File: config.mk
export PLATFORM = ihp-sg13g2
export DESIGN_NAME = hazard_fwd_sb
export DESIGN_NICKNAME = d
export VERILOG_FILES = /design/src/rtl/hazard_fwd_sb_pkg.sv /design/src/rtl/hazard_scoreboard.sv /design/src/rtl/hazard_fwd_sb.sv
export SDC_FILE = /design/constraint.sdc
export NUM_CORES = 1
export LEC_CHECK = 0
export BUFFER_PORTS_ARGS = -buffer_cell sg13g2_buf_2
export CELL_PAD_IN_SITES_DETAIL_PLACEMENT = 0
export CELL_PAD_IN_SITES_GLOBAL_PLACEMENT = 1
export CORE_AREA = 24 24 201 204
export DETAILED_ROUTE_END_ITERATION = 10
export DIE_AREA = 0 0 225 228
export GPL_TIMING_DRIVEN = 1
export PLACE_DENSITY_LB_ADDON = 0.1
export SYNTH_ARGS = -nofsm -noshare
export SYNTH_HDL_FRONTEND = slang
export SYNTH_SLANG_ARGS = --single-unit
File: constraint.sdc
create_clock -name i_clk -period 2 [get_ports i_clk]
set_input_delay 0.1 -clock i_clk [delete_from_list [all_inputs] [get_ports i_clk]]
set_output_delay 0.1 -clock i_clk [all_outputs]
set_load 0.005 [all_outputs]
File: src/rtl/hazard_fwd_sb_pkg.sv
// Shared constants and types for the operand hazard / forwarding unit.
// Latency: n/a (package only).
// Backpressure: n/a (package only).
package hazard_fwd_sb_pkg;

  localparam int XLEN           = 32;
  localparam int REG_AW         = 5;
  localparam int NREGS          = 1 << REG_AW;
  localparam logic [REG_AW-1:0] REG_ZERO = '0;
  // Forwarding stage 0 is the youngest (EX); higher indices are older.
  localparam int STAGE_YOUNGEST = 0;

  // Result of resolving one source operand.
  typedef struct packed {
    logic [XLEN-1:0] d;
    logic            hz;
  } opnd_res_t;

  function automatic logic reg_nz(input logic [REG_AW-1:0] r);
    return r != REG_ZERO;
  endfunction

endpackage

File: src/rtl/hazard_scoreboard.sv
// Long-latency register scoreboard: busy bit per register plus outstanding-op counter.
// Latency: issue/done take effect on the busy vector and counter one cycle later.
// Backpressure: o_full when LL_DEPTH ops are outstanding; issue while full is ignored.
//
// Ports:
//   i_clk, i_rst_n            clock, async active-low reset
//   i_ll_issue/_reg           long-latency op committed, destination register
//   i_ll_done/_reg            long-latency result returning, destination register
//   o_busy                    busy bit per register (bit 0 always 0)
//   o_full                    LL_DEPTH ops outstanding
module hazard_scoreboard
  import hazard_fwd_sb_pkg::*;
#(
  parameter int LL_DEPTH = 4
) (
  input  logic              i_clk,
  input  logic              i_rst_n,
  input  logic              i_ll_issue,
  input  logic [REG_AW-1:0] i_ll_issue_reg,
  input  logic              i_ll_done,
  input  logic [REG_AW-1:0] i_ll_done_reg,
  output logic [NREGS-1:0]  o_busy,
  output logic              o_full
);

  localparam int CW = $clog2(LL_DEPTH + 1);

  logic [CW-1:0]    cnt;
  logic [NREGS-1:0] busy_q;
  logic [NREGS-1:0] busy_nxt;
  logic             issue_ok;
  logic             done_ok;

  assign o_full   = (cnt == CW'(LL_DEPTH));
  // Issue while full and done with nothing outstanding are protocol errors; drop them.
  assign issue_ok = i_ll_issue && !o_full;
  assign done_ok  = i_ll_done && (cnt != '0);

  always_comb begin
    busy_nxt = busy_q;
    if (done_ok)
      busy_nxt[i_ll_done_reg] = 1'b0;
    // Set after clear so a same-cycle issue and done on one register leaves it busy.
    if (issue_ok && reg_nz(i_ll_issue_reg))
      busy_nxt[i_ll_issue_reg] = 1'b1;
    busy_nxt[0] = 1'b0;
  end

  always_ff @(posedge i_clk or negedge i_rst_n) begin
    if (!i_rst_n) begin
      busy_q <= '0;
      cnt    <= '0;
    end else begin
      busy_q <= busy_nxt;
      if (issue_ok && !done_ok)
        cnt <= cnt + 1'b1;
      else if (!issue_ok && done_ok)
        cnt <= cnt - 1'b1;
    end
  end

  assign o_busy = busy_q;

endmodule

File: src/rtl/hazard_fwd_sb.sv
// Operand hazard and forwarding unit with long-latency scoreboard between RF read and issue.
// Latency: forwarding and o_hz_data are combinational (zero cycles); scoreboard updates next cycle.
// Backpressure: o_hz_data asks decode to stall; o_ll_full conservatively stalls any rd writer.
//
// Ports:
//   i_id_valid                decode holds a valid instruction (only gates the stall counter)
//   i_hz_rs1/rs2/rd, i_rs*    operand usage flags and register indices
//   i_rs*_raw_d               register-file read data
//   i_st_*                    per-stage writeback enable/dest/ready/data, stage 0 youngest
//   i_ll_issue*, i_ll_done*   long-latency commit and completion
//   o_rs*_d                   resolved operands
//   o_hz_data                 unrecoverable hazard
//   o_ll_full, o_sb_busy      scoreboard status
//   o_stall_cnt               stall cycle counter, present only with HAZARD_PERF_CNT_EN
//                             defined; tied to 0 otherwise
module hazard_fwd_sb
  import hazard_fwd_sb_pkg::*;
#(
  parameter int STAGES   = 3,
  parameter int LL_DEPTH = 4,
  parameter int CNT_W    = 32
) (
  input  logic                     i_clk,
  input  logic                     i_rst_n,
  input  logic                     i_id_valid,
  input  logic                     i_hz_rs1,
  input  logic                     i_hz_rs2,
  input  logic                     i_hz_rd,
  input  logic [REG_AW-1:0]        i_rs1,
  input  logic [REG_AW-1:0]        i_rs2,
  input  logic [REG_AW-1:0]        i_rd,
  input  logic [XLEN-1:0]          i_rs1_raw_d,
  input  logic [XLEN-1:0]          i_rs2_raw_d,
  input  logic [STAGES-1:0]        i_st_wb_en,
  input  logic [REG_AW*STAGES-1:0] i_st_wb_reg,
  input  logic [STAGES-1:0]        i_st_fwd_ok,
  input  logic [XLEN*STAGES-1:0]   i_st_fwd_d,
  input  logic                     i_ll_issue,
  input  logic [REG_AW-1:0]        i_ll_issue_reg,
  input  logic                     i_ll_done,
  input  logic [REG_AW-1:0]        i_ll_done_reg,
  input  logic [XLEN-1:0]          i_ll_done_d,
  output logic [XLEN-1:0]          o_rs1_d,
  output logic [XLEN-1:0]          o_rs2_d,
  output logic                     o_hz_data,
  output logic                     o_ll_full,
  output logic [NREGS-1:0]         o_sb_busy,
  output logic [CNT_W-1:0]         o_stall_cnt
);

  logic [NREGS-1:0] busy;
  logic             ll_full;
  opnd_res_t        res1;
  opnd_res_t        res2;
  logic             rd_hz;

  hazard_scoreboard #(
    .LL_DEPTH (LL_DEPTH)
  ) u_sb (
    .i_clk          (i_clk),
    .i_rst_n        (i_rst_n),
    .i_ll_issue     (i_ll_issue),
    .i_ll_issue_reg (i_ll_issue_reg),
    .i_ll_done      (i_ll_done),
    .i_ll_done_reg  (i_ll_done_reg),
    .o_busy         (busy),
    .o_full         (ll_full)
  );

  // Youngest matching stage decides alone (forward or stall); only when no stage
  // matches do the same-cycle completion bypass and then the scoreboard apply.
  function automatic opnd_res_t resolve(
    input logic                     en,
    input logic [REG_AW-1:0]        rs,
    input logic [XLEN-1:0]          raw,
    input logic [STAGES-1:0]        wb_en,
    input logic [REG_AW*STAGES-1:0] wb_reg,
    input logic [STAGES-1:0]        fwd_ok,
    input logic [XLEN*STAGES-1:0]   fwd_d,
    input logic                     done,
    input logic [REG_AW-1:0]        done_reg,
    input logic [XLEN-1:0]          done_d,
    input logic [NREGS-1:0]         sb_busy
  );
    opnd_res_t r;
    logic      hit;
    r.d  = raw;
    r.hz = 1'b0;
    hit  = 1'b0;
    if (en) begin
      for (int k = STAGE_YOUNGEST; k < STAGES; k++) begin
        if (!hit && wb_en[k] && (wb_reg[REG_AW*k +: REG_AW] == rs)) begin
          hit = 1'b1;
          if (fwd_ok[k])
            r.d = fwd_d[XLEN*k +: XLEN];
          else
            r.hz = 1'b1;
        end
      end
      if (!hit) begin
        if (done && (done_reg == rs))
          r.d = done_d;
        else if (sb_busy[rs])
          r.hz = 1'b1;
      end
    end
    return r;
  endfunction

  always_comb begin
    res1 = resolve(i_hz_rs1 && reg_nz(i_rs1), i_rs1, i_rs1_raw_d, i_st_wb_en, i_st_wb_reg,
                   i_st_fwd_ok, i_st_fwd_d, i_ll_done, i_ll_done_reg, i_ll_done_d, busy);
    res2 = resolve(i_hz_rs2 && reg_nz(i_rs2), i_rs2, i_rs2_raw_d, i_st_wb_en, i_st_wb_reg,
                   i_st_fwd_ok, i_st_fwd_d, i_ll_done, i_ll_done_reg, i_ll_done_d, busy);
  end

  // WAW against an outstanding long-latency write, unless it retires this cycle.
  // Full also stalls any rd writer since we cannot tell whether it is long-latency.
  assign rd_hz = (i_hz_rd && reg_nz(i_rd) && busy[i_rd] &&
                  !(i_ll_done && (i_ll_done_reg == i_rd))) ||
                 (i_hz_rd && ll_full);

  assign o_rs1_d   = res1.d;
  assign o_rs2_d   = res2.d;
  assign o_hz_data = res1.hz || res2.hz || rd_hz;
  assign o_ll_full = ll_full;
  assign o_sb_busy = busy;

`ifdef HAZARD_PERF_CNT_EN
  logic [CNT_W-1:0] stall_cnt;

  always_ff @(posedge i_clk or negedge i_rst_n) begin
    if (!i_rst_n)
      stall_cnt <= '0;
    else if (i_id_valid && o_hz_data && (stall_cnt != '1))
      stall_cnt <= stall_cnt + 1'b1;
  end

  assign o_stall_cnt = stall_cnt;
`else
  logic unused_id_valid;
  assign unused_id_valid = i_id_valid;
  assign o_stall_cnt     = '0;
`endif

endmodule
## Word-level counts from Yosys, hierarchy flattened

Cells that the tools add are included.
W data, S select, Z words.

| storage, ports and cells | value |
|---|---|
| bits in registers | 34 |
| bits of input ports | 246 |
| output and inout port bits | 130 |
| word-level logic and storage cells | 120 |

| cells by class | value |
|---|---|
| add/sub/neg operators | 2 |
| magnitude comparators | 7 |
| equality and inequality tests | 10 |
| multiplexer cells | 53 |
| bitwise operators | 3 |
| reductions and logical operators | 43 |

Operators by type and width:

| kind | number |
|---|---|
| $mux W33 | 10 |
| $mux W32 | 10 |
| $eq A5 B5 Y1 | 9 |
| $and A32 B32 Y32 | 1 |
| $not A32 Y32 | 1 |
| $or A32 B32 Y32 | 1 |
| $lt A5 B6 Y1 const B | 5 |
| $logic_and A1 B1 Y1 | 26 |
| $mux W1 | 26 |
| $reduce_bool A5 Y1 | 4 |
| $bmux W1 S5 | 3 |
| $demux W1 S5 | 2 |
| $ge A5 B1 Y1 const B | 2 |
| $logic_not A1 Y1 | 8 |
| $mux W3 | 2 |
| $add A3 B1 Y3 const B | 1 |
| $eq A3 B3 Y1 const B | 1 |
| $logic_or A1 B1 Y1 | 3 |
| $reduce_bool A3 Y1 | 1 |
| $sub A3 B1 Y3 const B | 1 |
| $reduce_bool A2 Y1 | 1 |

## Depth between registers and ports, before layout

Gate-level depths: netlist of run 1.

| depth | value |
|---|---|
| depth after elaboration | 19 |
| depth in mapped cells | 11 |
| depth with buffers taken out | 7 |

## Modules after synthesis

Synthesis of run 1 repeated with hierarchy kept, for this count alone.

| second synthesis, totals | value |
|---|---|
| cell total of the unflattened synthesis | 1158 |
| area, all modules | 13823.7 µm² |

By module, submodules not included:

| module | instances | cells an instance | area an instance (µm²) | sequential area each (µm²) |
|---|---|---|---|---|
| hazard_fwd_sb | 1 | 995 | 10909.8 | 0.0 |
| hazard_scoreboard | 1 | 163 | 2913.9 | 1665.6 |

## Worst setup path before layout of run 1

No wires, ideal clock.

| timing path | value |
|---|---|
| kind | input to output |
| start | in i_rs1[2] |
| end | out o_hz_data |
| data arrival time | 1.176 ns |
| data required time | 1.900 ns |
| path slack | 0.724 ns |
| stages on the path | 9 |
| buffers on the path | 2 |
| cell sequence | buf_4 -> buf_4 -> mux2_1 -> a221oi_1 -> nor2_1 -> a221oi_1 -> or4_1 -> nand4_1 -> or4_1 |

| on the way | value |
|---|---|
| cells in the longest elaborated chain, start to end | 19 |
| elaborated cells on any way between the ends | 33 |
| those cells by class | eq/ne (4); mux (17); reduce/logical (12) |

RTL lines:

| item | line | source |
|---|---|---|
| start, declared | hazard_fwd_sb.sv:29 | `input logic [REG_AW-1:0] i_rs1,` |
| $eq A5 B5 Y1 | hazard_fwd_sb.sv:92 | `if (!hit && wb_en[k] && (wb_reg[REG_AW*k +: REG_AW] == rs)) begin` |
| $logic_and A1 B1 Y1 | hazard_fwd_sb.sv:92 |  |
| $mux W1 | hazard_fwd_sb.sv:92 |  |
| $mux W1 | hazard_fwd_sb.sv:90 | `if (en) begin` |
| $logic_not A1 Y1 | hazard_fwd_sb.sv:92 |  |
| $logic_and A1 B1 Y1 (2 in a row) | hazard_fwd_sb.sv:92 |  |
| $mux W1 | hazard_fwd_sb.sv:92 |  |
| $mux W1 | hazard_fwd_sb.sv:90 |  |
| $logic_not A1 Y1 | hazard_fwd_sb.sv:92 |  |
| $logic_and A1 B1 Y1 (2 in a row) | hazard_fwd_sb.sv:92 |  |
| $mux W33 | hazard_fwd_sb.sv:92 |  |
| $mux W1 | hazard_fwd_sb.sv:103 | `else if (sb_busy[rs])` |
| $mux W1 | hazard_fwd_sb.sv:101 | `if (done && (done_reg == rs))` |
| $mux W33 | hazard_fwd_sb.sv:100 | `if (!hit) begin` |
| $mux W33 * | hazard_fwd_sb.sv:90 |  |
| $logic_or A1 B1 Y1 * (2 in a row) | hazard_fwd_sb.sv:125 | `assign o_hz_data = res1.hz \|\| res2.hz \|\| rd_hz;` |
| end, declared | hazard_fwd_sb.sv:45 | `output logic o_hz_data,` |

Mark *: on every way between the ends. The rest lies on a longest branch, timed or not. The select of a mux whose other input is x is not followed.

## Final worst setup path of run 1

| timing path | value |
|---|---|
| start | in i_rs1[4] |
| end | out o_rs1_d[4] |

| on the way | value |
|---|---|
| cells in the longest elaborated chain, start to end | 16 |
| elaborated cells on any way between the ends | 28 |
| those cells by class | eq/ne (4); mux (14); reduce/logical (10) |

RTL lines:

| item | line | source |
|---|---|---|
| $eq A5 B5 Y1 | hazard_fwd_sb.sv:92 |  |
| $logic_and A1 B1 Y1 | hazard_fwd_sb.sv:92 |  |
| $mux W1 | hazard_fwd_sb.sv:92 |  |
| $mux W1 | hazard_fwd_sb.sv:90 |  |
| $logic_not A1 Y1 | hazard_fwd_sb.sv:92 |  |
| $logic_and A1 B1 Y1 (2 in a row) | hazard_fwd_sb.sv:92 |  |
| $mux W1 | hazard_fwd_sb.sv:92 |  |
| $mux W1 | hazard_fwd_sb.sv:90 |  |
| $logic_not A1 Y1 | hazard_fwd_sb.sv:92 |  |
| $logic_and A1 B1 Y1 (2 in a row) | hazard_fwd_sb.sv:92 |  |
| $mux W33 or $mux W1 (tied branches) | hazard_fwd_sb.sv:92 |  |
| $mux W32 or $mux W1 (tied branches) | hazard_fwd_sb.sv:101, hazard_fwd_sb.sv:90 |  |
| $mux W33 | hazard_fwd_sb.sv:100 |  |
| $mux W33 * | hazard_fwd_sb.sv:90 |  |
| end, declared | hazard_fwd_sb.sv:43 | `output logic [XLEN-1:0] o_rs1_d,` |

Marks and branches as above.

==> results of run 1 <==
==> sequential cells by signal (all words and copies together) (netlist names) <==
register     flops
u_sb.cnt         3
u_sb.o_busy     31
==> final timing paths <==
path | endpoint | slack [ps] | cells past startpoint
worst max-delay path | o_rs1_d[4] | 190 | 11
worst min-delay path | u_sb.cnt[0] | 130 | 2
worst max register to register | u_sb.o_busy[27] | 690 | 6
worst min register to register | u_sb.o_busy[21] | 350 | 2
max in group asynchronous | u_sb.o_busy[20] | 1400 | 3
min in group asynchronous | u_sb.o_busy[15] | 140 | 1
==> per-stage QoR <==
stage	std cells	worst slack, ps	hold slack (ps)	utilization, %
floorplan	959	724	197	-
CTS	1303	198	128	49.5
global placement	1288	216	305	48.7
global route	1303	37.8	129	49.5
detailed placement	1288	203	308	48.7
finish	1303	192	133	49.5
==> routing by layer <==
layer	part of all wire, %	global-route usage, %	vias up
Metal1	-	-	4097
Metal2	50	27.8	3939
Metal3	47	19.3	213
Metal4	2.9	0	2
Metal5	0.021	0	-
==> power groups by stage <==
stage,Combinational [mW],Sequential (mW),Clock (mW)
2_1_floorplan,0.843,1.37,0
3_3_place_gp,1.43,1.47,0
3_5_place_dp,1.45,1.47,0
4_1_cts,1.45,1.46,0.540
5_1_grt,1.60,1.50,0.570
6_report,1.46,1.47,0.540
==> synth_stat cells (4+ instances only) <==
library cell / n / area, sq um
buf_1: 59 / 428
xnor2_1: 9 / 131
a21oi_1: 73 / 662
mux2_1: 72 / 1310
a22oi_1: 69 / 749
nor4_2: 8 / 174
xor2_1: 37 / 537
dfrbpq_1: 34 / 1670
nand4_1: 4 / 43.5
o21ai_1: 199 / 1810
inv_1: 39 / 212
nand3_1: 13 / 118
and2_1: 4 / 36.3
nand2_1: 20 / 145
and3_1: 4 / 50.8
nand3b_1: 6 / 76.2
nand2b_1: 74 / 671
buf_2: 26 / 236
buf_8: 31 / 731
nor4_1: 5 / 54.4
buf_4: 12 / 174
or2_1: 4 / 36.3
a21oi_2: 60 / 871
nor2b_1: 12 / 109
nor2_1: 8 / 58.1
mux4_1: 23 / 876
a221oi_1: 4 / 58.1
==> cells by family (layout without fill, tap and decap cells) <==
family | count (synthesis) | count (layout) | synth area share (%)
compound gates | 405 | 405 | 33.7
xor+xnor | 46 | 46 | 5.43
buf+inv | 169 | 513 | 15.2
flops | 34 | 34 | 13.5
mux | 95 | 95 | 17.7
other cells | 1 | 33 | 0.0590
simple gates | 177 | 177 | 14.3
==> worst max-delay path: stages <==
cell and delay (ps):
buf_2 120, xor2_1 120, nor4_2 140, nand3_1 240
nor4_2 240, buf_2 190, buf_1 230, a21oi_1 70
o21ai_1 50, a22oi_1 90, buf_2 100
==> layout make-up <==
class / instances / share of cell area [%]
multi-input combinational: 723 / 57.5
timing repair buffer: 459 / 26.9
sequential: 34 / 10.9
tie: 33 / 1.57
clock buffer: 9 / 1.40
inverter: 39 / 1.40
clock inverter: 6 / 0.215
==> flow_summary.yaml, run 1 <==
synthesis:
  yosysWarnings: 1
  ys_ff_latch: 34
  synthFlopType: "dfrbpq_1"
  syn_inst: 927
  synth_area_sq_um: 12300
  syn_avg_cell_area_sq_um: 13.3
  yosys.cell_types.count: 35
  seq_area_frac_synth_pct: 13.5
pwr:
  p_comb_share_pct: 42.0
  switching_share_pct: 32.6
  powerDensity_nw_per_um2: 228
  p_leak_nw: 1050
  p_int_mw: 2.33
  peakVddDrop_mv: 4.45
  p_switching_mw: 1.13
  power_mw: 3.46
  seqPwrFrac_pct: 42.4
  clockPowerShare_pct: 15.6
clocking:
  path_clk_slew_ps: 30
  ctsResizeCount: 0
  ctsHoldBuffers: 0
  insertion_delay_ps: 170
  clk_path_buf_depth: 2
  root_buffer: "buf_8"
  cts_inserted_buffers: 9
  h-tree-depth: 3
  clkSinkCount: 34
  cts_tree: "done"
  post_cts.repair.setup_buffers: 0
cells_and_area:
  multiInputGateArea_sq_um: 8760
  area_growth_pct: 23.7
  seqCellArea_sq_um: 1670
  num-fill-cells: 1949
  mostFrequentLayoutCells: "buf_2, o21ai_1, buf_1, nand2b_1, a21oi_1"
  drive_above_1_share_pct: 35.6
  design_area_sq_um: 15200
  final_common_cell: "buf_2"
  diodes: 0
  finalNetCount: 1545
sta:
  setup_viol: 0
  slew_violations: 0
  fanout_violations: 0
  worst_slew_pin_slew_ps: 366
  post-route-period-util_pct: 90.4
  rsz0062_at_grt: "false"
  skew_ps: 2.55
  finalHoldViolCount: 0
  fin_crit_ps: 1810
  slew_headroom_pct: 85.4
  clock.fmax_mhz: 553
  setup_tns_ps: 0
critical_path:
  worst_ep_required_time_ps: 1900
  cp.arrival_ps: 1710
  crit_fanout: 8
  end_kind: "output pin"
  start_kind: "input port"
  critPathKind: "in -> out"
  r2r-start: "u_sb.cnt[1]"
  crit_path_start: "i_rs1[4]"
routing:
  first_iter_violations: 451
  dr_wl_metal4_um: 1360
  viasPerCell: 6.33
  ant_nets: 0
  drc: 0
  wirelength_um: 47000
  firstDrtPassIters: 4
  routed-wl-metal3_um: 22000
  wire_per_inst_um: 36.1
  vias: 8251
  wl_metal2_um: 23600
die:
  fp.dieW_um: 225
  fp.dieArea_sq_um: 51300
  initial_utilization_pct: 40.1
  num_io_pins: 376
  n_tap_cell: 0
  row_count: 46
  die_h_um: 228
  core_area_sq_um: 30700
status:
  outcome: "completed"
grt:
  grt_start_max_net_pins: 9
  antenna_found_initial: 0
  track_usage_pct: 11.5
  grt-ovfl-total: 0
  grt_pass1_wl_um: 66700
  grt_pass1_vias: 8596
placed_design:
  io_buffers: 341
  dp_hpwl_um: 40500
  dpl_cell_area_sq_um: 15000
  gp_congestion: 0.634
min_path:
  hp-class: "in -> reg"
  worstHoldStart: "i_ll_issue"
job:
  drv_cap: 0
Note: power is estimated with default switching activity, not from simulation.
==> run 2: changes to the inputs <==
--- a/config.mk
+++ b/config.mk
@@ -5,14 +5,16 @@
 export SDC_FILE = /design/constraint.sdc
 export NUM_CORES = 1
 export LEC_CHECK = 0
+export ABC_AREA = 1
 export BUFFER_PORTS_ARGS = -buffer_cell sg13g2_buf_2
 export CELL_PAD_IN_SITES_DETAIL_PLACEMENT = 0
 export CELL_PAD_IN_SITES_GLOBAL_PLACEMENT = 1
-export CORE_AREA = 24 24 201 204
+export CORE_AREA = 24 24 229 232
 export DETAILED_ROUTE_END_ITERATION = 10
-export DIE_AREA = 0 0 225 228
+export DIE_AREA = 0 0 253 256
 export GPL_TIMING_DRIVEN = 1
 export PLACE_DENSITY_LB_ADDON = 0.1
+export REMOVE_ABC_BUFFERS = 1
 export SYNTH_ARGS = -nofsm -noshare
 export SYNTH_HDL_FRONTEND = slang
 export SYNTH_SLANG_ARGS = --single-unit
==> constraint.sdc (replaced) <==
create_clock -name i_clk -period 1.69 [get_ports i_clk]
set_input_delay 0.0845 -clock i_clk [delete_from_list [all_inputs] [get_ports i_clk]]
set_output_delay 0.0845 -clock i_clk [all_outputs]
set_load 0.005 [all_outputs]
==> run 2 against run 1 <==
  * Core utilization shrank 5.6 points
  * Sequential power grew 19%
  * Via count grew 35%
  * Synthesized cell count grew 67%
  * Final cell count grew 51%
  * Clock power grew 19%
  * Synthesized area grew 21%
  * Largest cell class unchanged
  * Worst setup slack lost 61 ps
  * Critical path type unchanged
  * Total power grew 23%
  * Critical path depth grew 3
==> flow_summary.yaml, run 2 <==
status:
  outcome: "completed"
sta:
  setup_viol: 0
  post-route-period-util_pct: 92.3
  skew_ps: 3.10
  fanout_violations: 0
  rsz0062_at_grt: "false"
  finalHoldViolCount: 0
  fin_crit_ps: 1560
  setup_tns_ps: 0
  slew_headroom_pct: 85.7
  hold_slack_ps: 96.0
  slew_violations: 0
  worst_slew_pin_slew_ps: 358
  clock.fmax_mhz: 641
grt:
  busiest_layer: "Metal2"
  grt_pass1_vias: 11300
  grt_pass1_wl_um: 82800
  use_metal3_pct: 20.3
  track_usage_pct: 11.2
  grt-ovfl-total: 0
  use_metal2_pct: 24.9
  antenna_found_initial: 0
  grt_start_max_net_pins: 9
  global_route.usage.metal4_pct: 0.0741
pwr:
  p_switching_mw: 1.57
  switching_share_pct: 36.8
  p_int_mw: 2.70
  powerDensity_nw_per_um2: 232
  p_leak_nw: 1520
  clockPowerShare_pct: 15.1
  p_comb_share_pct: 43.9
  peakVddDrop_mv: 6.46
  seqPwrFrac_pct: 41.0
placed_design:
  dp_hpwl_um: 49900
  dpl_cell_area_sq_um: 18100
  gp_congestion: 0.612
  io_buffers: 341
routing:
  wire_per_inst_um: 29.1
  first_iter_violations: 594
  firstDrtPassIters: 7
  wl_metal2_um: 27300
  routed-wl-metal3_um: 28600
  ant_nets: 0
  vias: 11100
  drc: 0
  viasPerCell: 5.65
  wirelength_um: 57400
  dr_wl_metal4_um: 1510
clocking:
  root_buffer: "buf_8"
  ctsResizeCount: 0
  insertion_delay_ps: 170
  cts_tree: "done"
  h-tree-depth: 3
  clk_path_buf_depth: 2
  clkSinkCount: 34
  post_cts.repair.setup_buffers: 0
  path_clk_slew_ps: 30
  ctsHoldBuffers: 0
  cts_inserted_buffers: 9
die:
  row_count: 54
  core_area_sq_um: 41800
  num_io_pins: 376
  fp.dieArea_sq_um: 64800
  die_h_um: 256
  fp.dieW_um: 253
  initial_utilization_pct: 35.7
  n_tap_cell: 0
cells_and_area:
  mostFrequentLayoutCells: "nand2_1, buf_2, nor2_1, nand3_1, inv_1"
  seqCellArea_sq_um: 1670
  largest_reg_flops: 31
  finalNetCount: 2213
  drive_above_1_share_pct: 28.8
  multiInputGateArea_sq_um: 10700
  final_common_cell: "nand2_1"
  design_area_sq_um: 18400
  num-fill-cells: 2947
  diodes: 0
  area_growth_pct: 23.1
synthesis:
  yosys.cell_types.count: 29
  synthFlopType: "dfrbpq_1"
  yosys-top-cells-area: "nand2_1, dfrbpq_1, nand3_1, nand2_2, a21oi_1"
  synth_top_area_share_pct: 22.3
  ys_ff_latch: 34
  syn_inst: 1552
  yosysMostFrequentCell: "nand2_1"
  yosysWarnings: 1
  seq_area_frac_synth_pct: 11.1
  synth_area_sq_um: 14900
  synth_top_area_cell: "nand2_1"
  syn_avg_cell_area_sq_um: 9.63
  ys_top_cells_by_count: "nand2_1, nor2_1, nand3_1"
critical_path:
  worst_ep_required_time_ps: 1610
  critPathKind: "in -> out"
  end_kind: "output pin"
  cp.arrival_ps: 1470
  start_kind: "input port"
  crit_fanout: 8
job:
  drv_cap: 0
min_path:
  hp-class: "in -> async"
run 2: cell type report:
class | instances | share of cell area, %
Clock buffer | 9 | 1.15
Clock inverter | 6 | 0.178
Inverter | 131 | 4.03
Multi-Input combinational cell | 1240 | 58.1
Sequential cell | 34 | 9.06
Tie cell | 33 | 1.30
Timing Repair Buffer | 518 | 26.2
run 2: critical path: stages:
cell and delay [ps]:
buf_2 110, buf_1 170, o21ai_1 100, nor2_1 60, nand3_1 140, nor3_2 160
buf_8 130, buf_2 130, buf_1 110, a21oi_1 40, nand2_1 60, nand2_1 60
nand2_1 40, buf_2 70
run 2: metrics by stage:
step	worst slack (ps)	instances	utilization [%]	power (mW)
2_1_floorplan	-762	1438	-	2.53
3_3_place_gp	109	1956	43.3	3.60
5_1_grt	1.29	1971	44.0	4.56
6_report	131	1971	44.0	4.27
4_1_cts	73.3	1971	43.9	4.26
3_5_place_dp	77.0	1956	43.3	3.62
run 2: layer usage:
layer / vias up / part of all wire [%]
Metal4: 2 / 2.6
Metal2: 5134 / 48
Metal1: 5742 / -
Metal5: - / 0.049
Metal3: 250 / 50
run 2: logic make-up (layout without fill, tap and decap cells):
logic type	after synthesis	in the layout	share of synthesized area, %
AOI/OAI and AO/OA	195	195	11.9
and+or+nand+nor	1015	1015	56.7
DFF	34	34	11.1
xor gates and xnor gates	30	30	2.91
other	1	33	0.0486
buffers and inverters	277	664	17.3
run 2: power groups by stage:
| stage | clock (mW) | combinational, mW | sequential [mW] |
|---|---|---|---|
| after floorplan | 0 | 0.884 | 1.65 |
| after global placement | 0 | 1.84 | 1.76 |
| after detailed placement | 0 | 1.86 | 1.76 |
| after CTS | 0.644 | 1.87 | 1.75 |
| after global routing | 0.677 | 2.10 | 1.79 |
| final | 0.642 | 1.87 | 1.75 |
run 2: final timing paths:
kind / cells after the start / from / slack (ps) / end
worst min-delay path: 1 / i_rst_n / 100 / u_sb.o_busy[18]
min in group i_clk: 4 / i_ll_done / 170 / u_sb.cnt[2]
max in group asynchronous: 3 / i_rst_n / 1060 / u_sb.o_busy[15]
worst min register to register: 1 / u_sb.cnt[2] / 280 / u_sb.cnt[2]
worst max-delay path: 14 / i_rs1[1] / 130 / o_rs1_d[28]
worst max register to register: 6 / u_sb.cnt[0] / 360 / u_sb.o_busy[8]
==> run 3: changes to the inputs <==
--- a/config.mk
+++ b/config.mk
@@ -6,12 +6,13 @@
 export NUM_CORES = 1
 export LEC_CHECK = 0
 export ABC_AREA = 1
-export BUFFER_PORTS_ARGS = -buffer_cell sg13g2_buf_2
 export CELL_PAD_IN_SITES_DETAIL_PLACEMENT = 0
 export CELL_PAD_IN_SITES_GLOBAL_PLACEMENT = 1
-export CORE_AREA = 24 24 229 232
+export CORE_AREA = 24 24 206 209
+export CTS_CLUSTER_DIAMETER = 30
 export DETAILED_ROUTE_END_ITERATION = 10
-export DIE_AREA = 0 0 253 256
+export DIE_AREA = 0 0 230 233
+export DONT_BUFFER_PORTS = 1
 export GPL_TIMING_DRIVEN = 1
 export PLACE_DENSITY_LB_ADDON = 0.1
 export REMOVE_ABC_BUFFERS = 1
==> run 3 against run 2 <==
  * Design area decreased by 20%
  * Clock skew decreased by 1.7 ps
  * Clock power decreased by 2%
  * Clock-buffer cell count unchanged
  * Critical endpoint is now o_rs2_d[17]
  * Largest cell class unchanged
==> flow_summary.yaml, run 3 (synthesis results as in run 2) <==
sta:
  setup_viol: 0
  clock.fmax_mhz: 671
  slew_headroom_pct: 77.0
  rsz0062_at_grt: "false"
  skew_ps: 1.41
  finalHoldViolCount: 0
  fin_crit_ps: 1490
  post-route-period-util_pct: 88.2
  worst_slew_pin_slew_ps: 578
  fanout_violations: 0
  setup_tns_ps: 0
  worst_slack_ps: 200
  slew_violations: 0
cells_and_area:
  final_cells: 1597
  largest_reg_flops: 31
  diodes: 0
  area_growth_pct: -1.17
  finalNetCount: 1839
  mostFrequentLayoutCells: "nand2_1, nor2_1, nand3_1, inv_1, buf_1"
  drive_above_1_share_pct: 11.8
  final_common_cell: "nand2_1"
  final_util_pct: 44.8
placed_design:
  gp_congestion: 0.606
  io_buffers: 0
  dp_hpwl_um: 45300
  pre_cts_ws_ps: 188
  placedCellCount: 1582
routing:
  dr_wl_metal4_um: 2100
  drc: 0
  vias: 9896
  first_iter_violations: 689
  routed-wl-metal3_um: 24800
  wl_metal2_um: 25200
  viasPerCell: 6.20
  firstDrtPassIters: 5
  wire_per_inst_um: 32.6
  ant_nets: 0
  wirelength_um: 52000
grt:
  grt-ovfl-total: 0
  grt_pass1_vias: 9612
  grt_start_max_net_pins: 35
  track_usage_pct: 12.4
  grt_pass1_wl_um: 74000
  antenna_found_initial: 0
critical_path:
  crit_fanout: 8
  start_kind: "input port"
  worst_ep_required_time_ps: 1610
  end_kind: "output pin"
  critPathKind: "in -> out"
  cp.arrival_ps: 1410
  rr_worst_depth: 6
pwr:
  power_mw: 3.66
  peakVddDrop_mv: 11.1
  powerDensity_nw_per_um2: 248
  p_leak_nw: 1160
job:
  drv_cap: 0
die:
  die_h_um: 233
  n_tap_cell: 0
  initial_utilization_pct: 45.3
  fp.dieArea_sq_um: 53600
  row_count: 48
  core_area_sq_um: 33000
  fp.dieW_um: 230
  num_io_pins: 376
clocking:
  insertion_delay_ps: 170
  root_buffer: "buf_8"
  ctsResizeCount: 0
  post_cts.repair.setup_buffers: 0
  clkSinkCount: 34
  clk_path_buf_depth: 2
  ctsHoldBuffers: 0
  h-tree-depth: 3
  path_clk_slew_ps: 30
  cts_tree: "done"
  cts_inserted_buffers: 9
min_path:
  hp-class: "in -> async"
status:
  outcome: "completed"
## run 3: final timing paths
check / start / endpoint / slack, ps
worst max-delay path: i_st_wb_reg[1] / o_rs2_d[17] / 200
worst min-delay path: i_rst_n / u_sb.o_busy[23] / 10
worst max register to register: u_sb.cnt[0] / u_sb.o_busy[10] / 330
worst min register to register: u_sb.cnt[2] / u_sb.cnt[2] / 280
max in group asynchronous: i_rst_n / u_sb.o_busy[28] / 1650
min in group i_clk: i_ll_done / u_sb.cnt[2] / 80
## run 3: final cells by class
| type | instances | area [sq um] |
|---|---|---|
| multi-input cells | 1240 | 10700 |
| clock inverters | 6 | 32.7 |
| repair buffers | 144 | 1190 |
| fillers | 2315 | 18200 |
| flip-flops and latches | 34 | 1670 |
| tie cells | 33 | 240 |
| clock buffers | 9 | 212 |
| inverters | 131 | 742 |
## run 3: stage by stage
stage | hold WS, ps | instance area (sq um)
finish | 13.0 | 14800
detailed placement | 199 | 14500
CTS | 17.9 | 14800
global placement | 199 | 14500
global route | 3.22 | 14800
floorplan | 182 | 13300
## run 3: critical path, stage by stage
cell and delay [ps]:
inv_1 50, nand2_1 50, nand3_1 60, nor2_2 40, nand2_2 70, nand4_1 480, buf_1 270, nand3_1 80
nand2_2 60, nand2_2 40, nand2_1 50, nand2_1 60
## run 3: power by group
part	switching (mW)	internal, mW
sequential	0.338	1.49
clock	0.229	0.401
combinational	0.753	0.444
## run 3: metal layers
layer | vias to the layer above | share of wire, % | global-route usage [%]
Metal1 | 4996 | - | -
Metal2 | 4639 | 48 | 29.1
Metal3 | 257 | 48 | 20.9
Metal4 | 4 | 4.0 | 0.170
Metal5 | - | 0.035 | 0
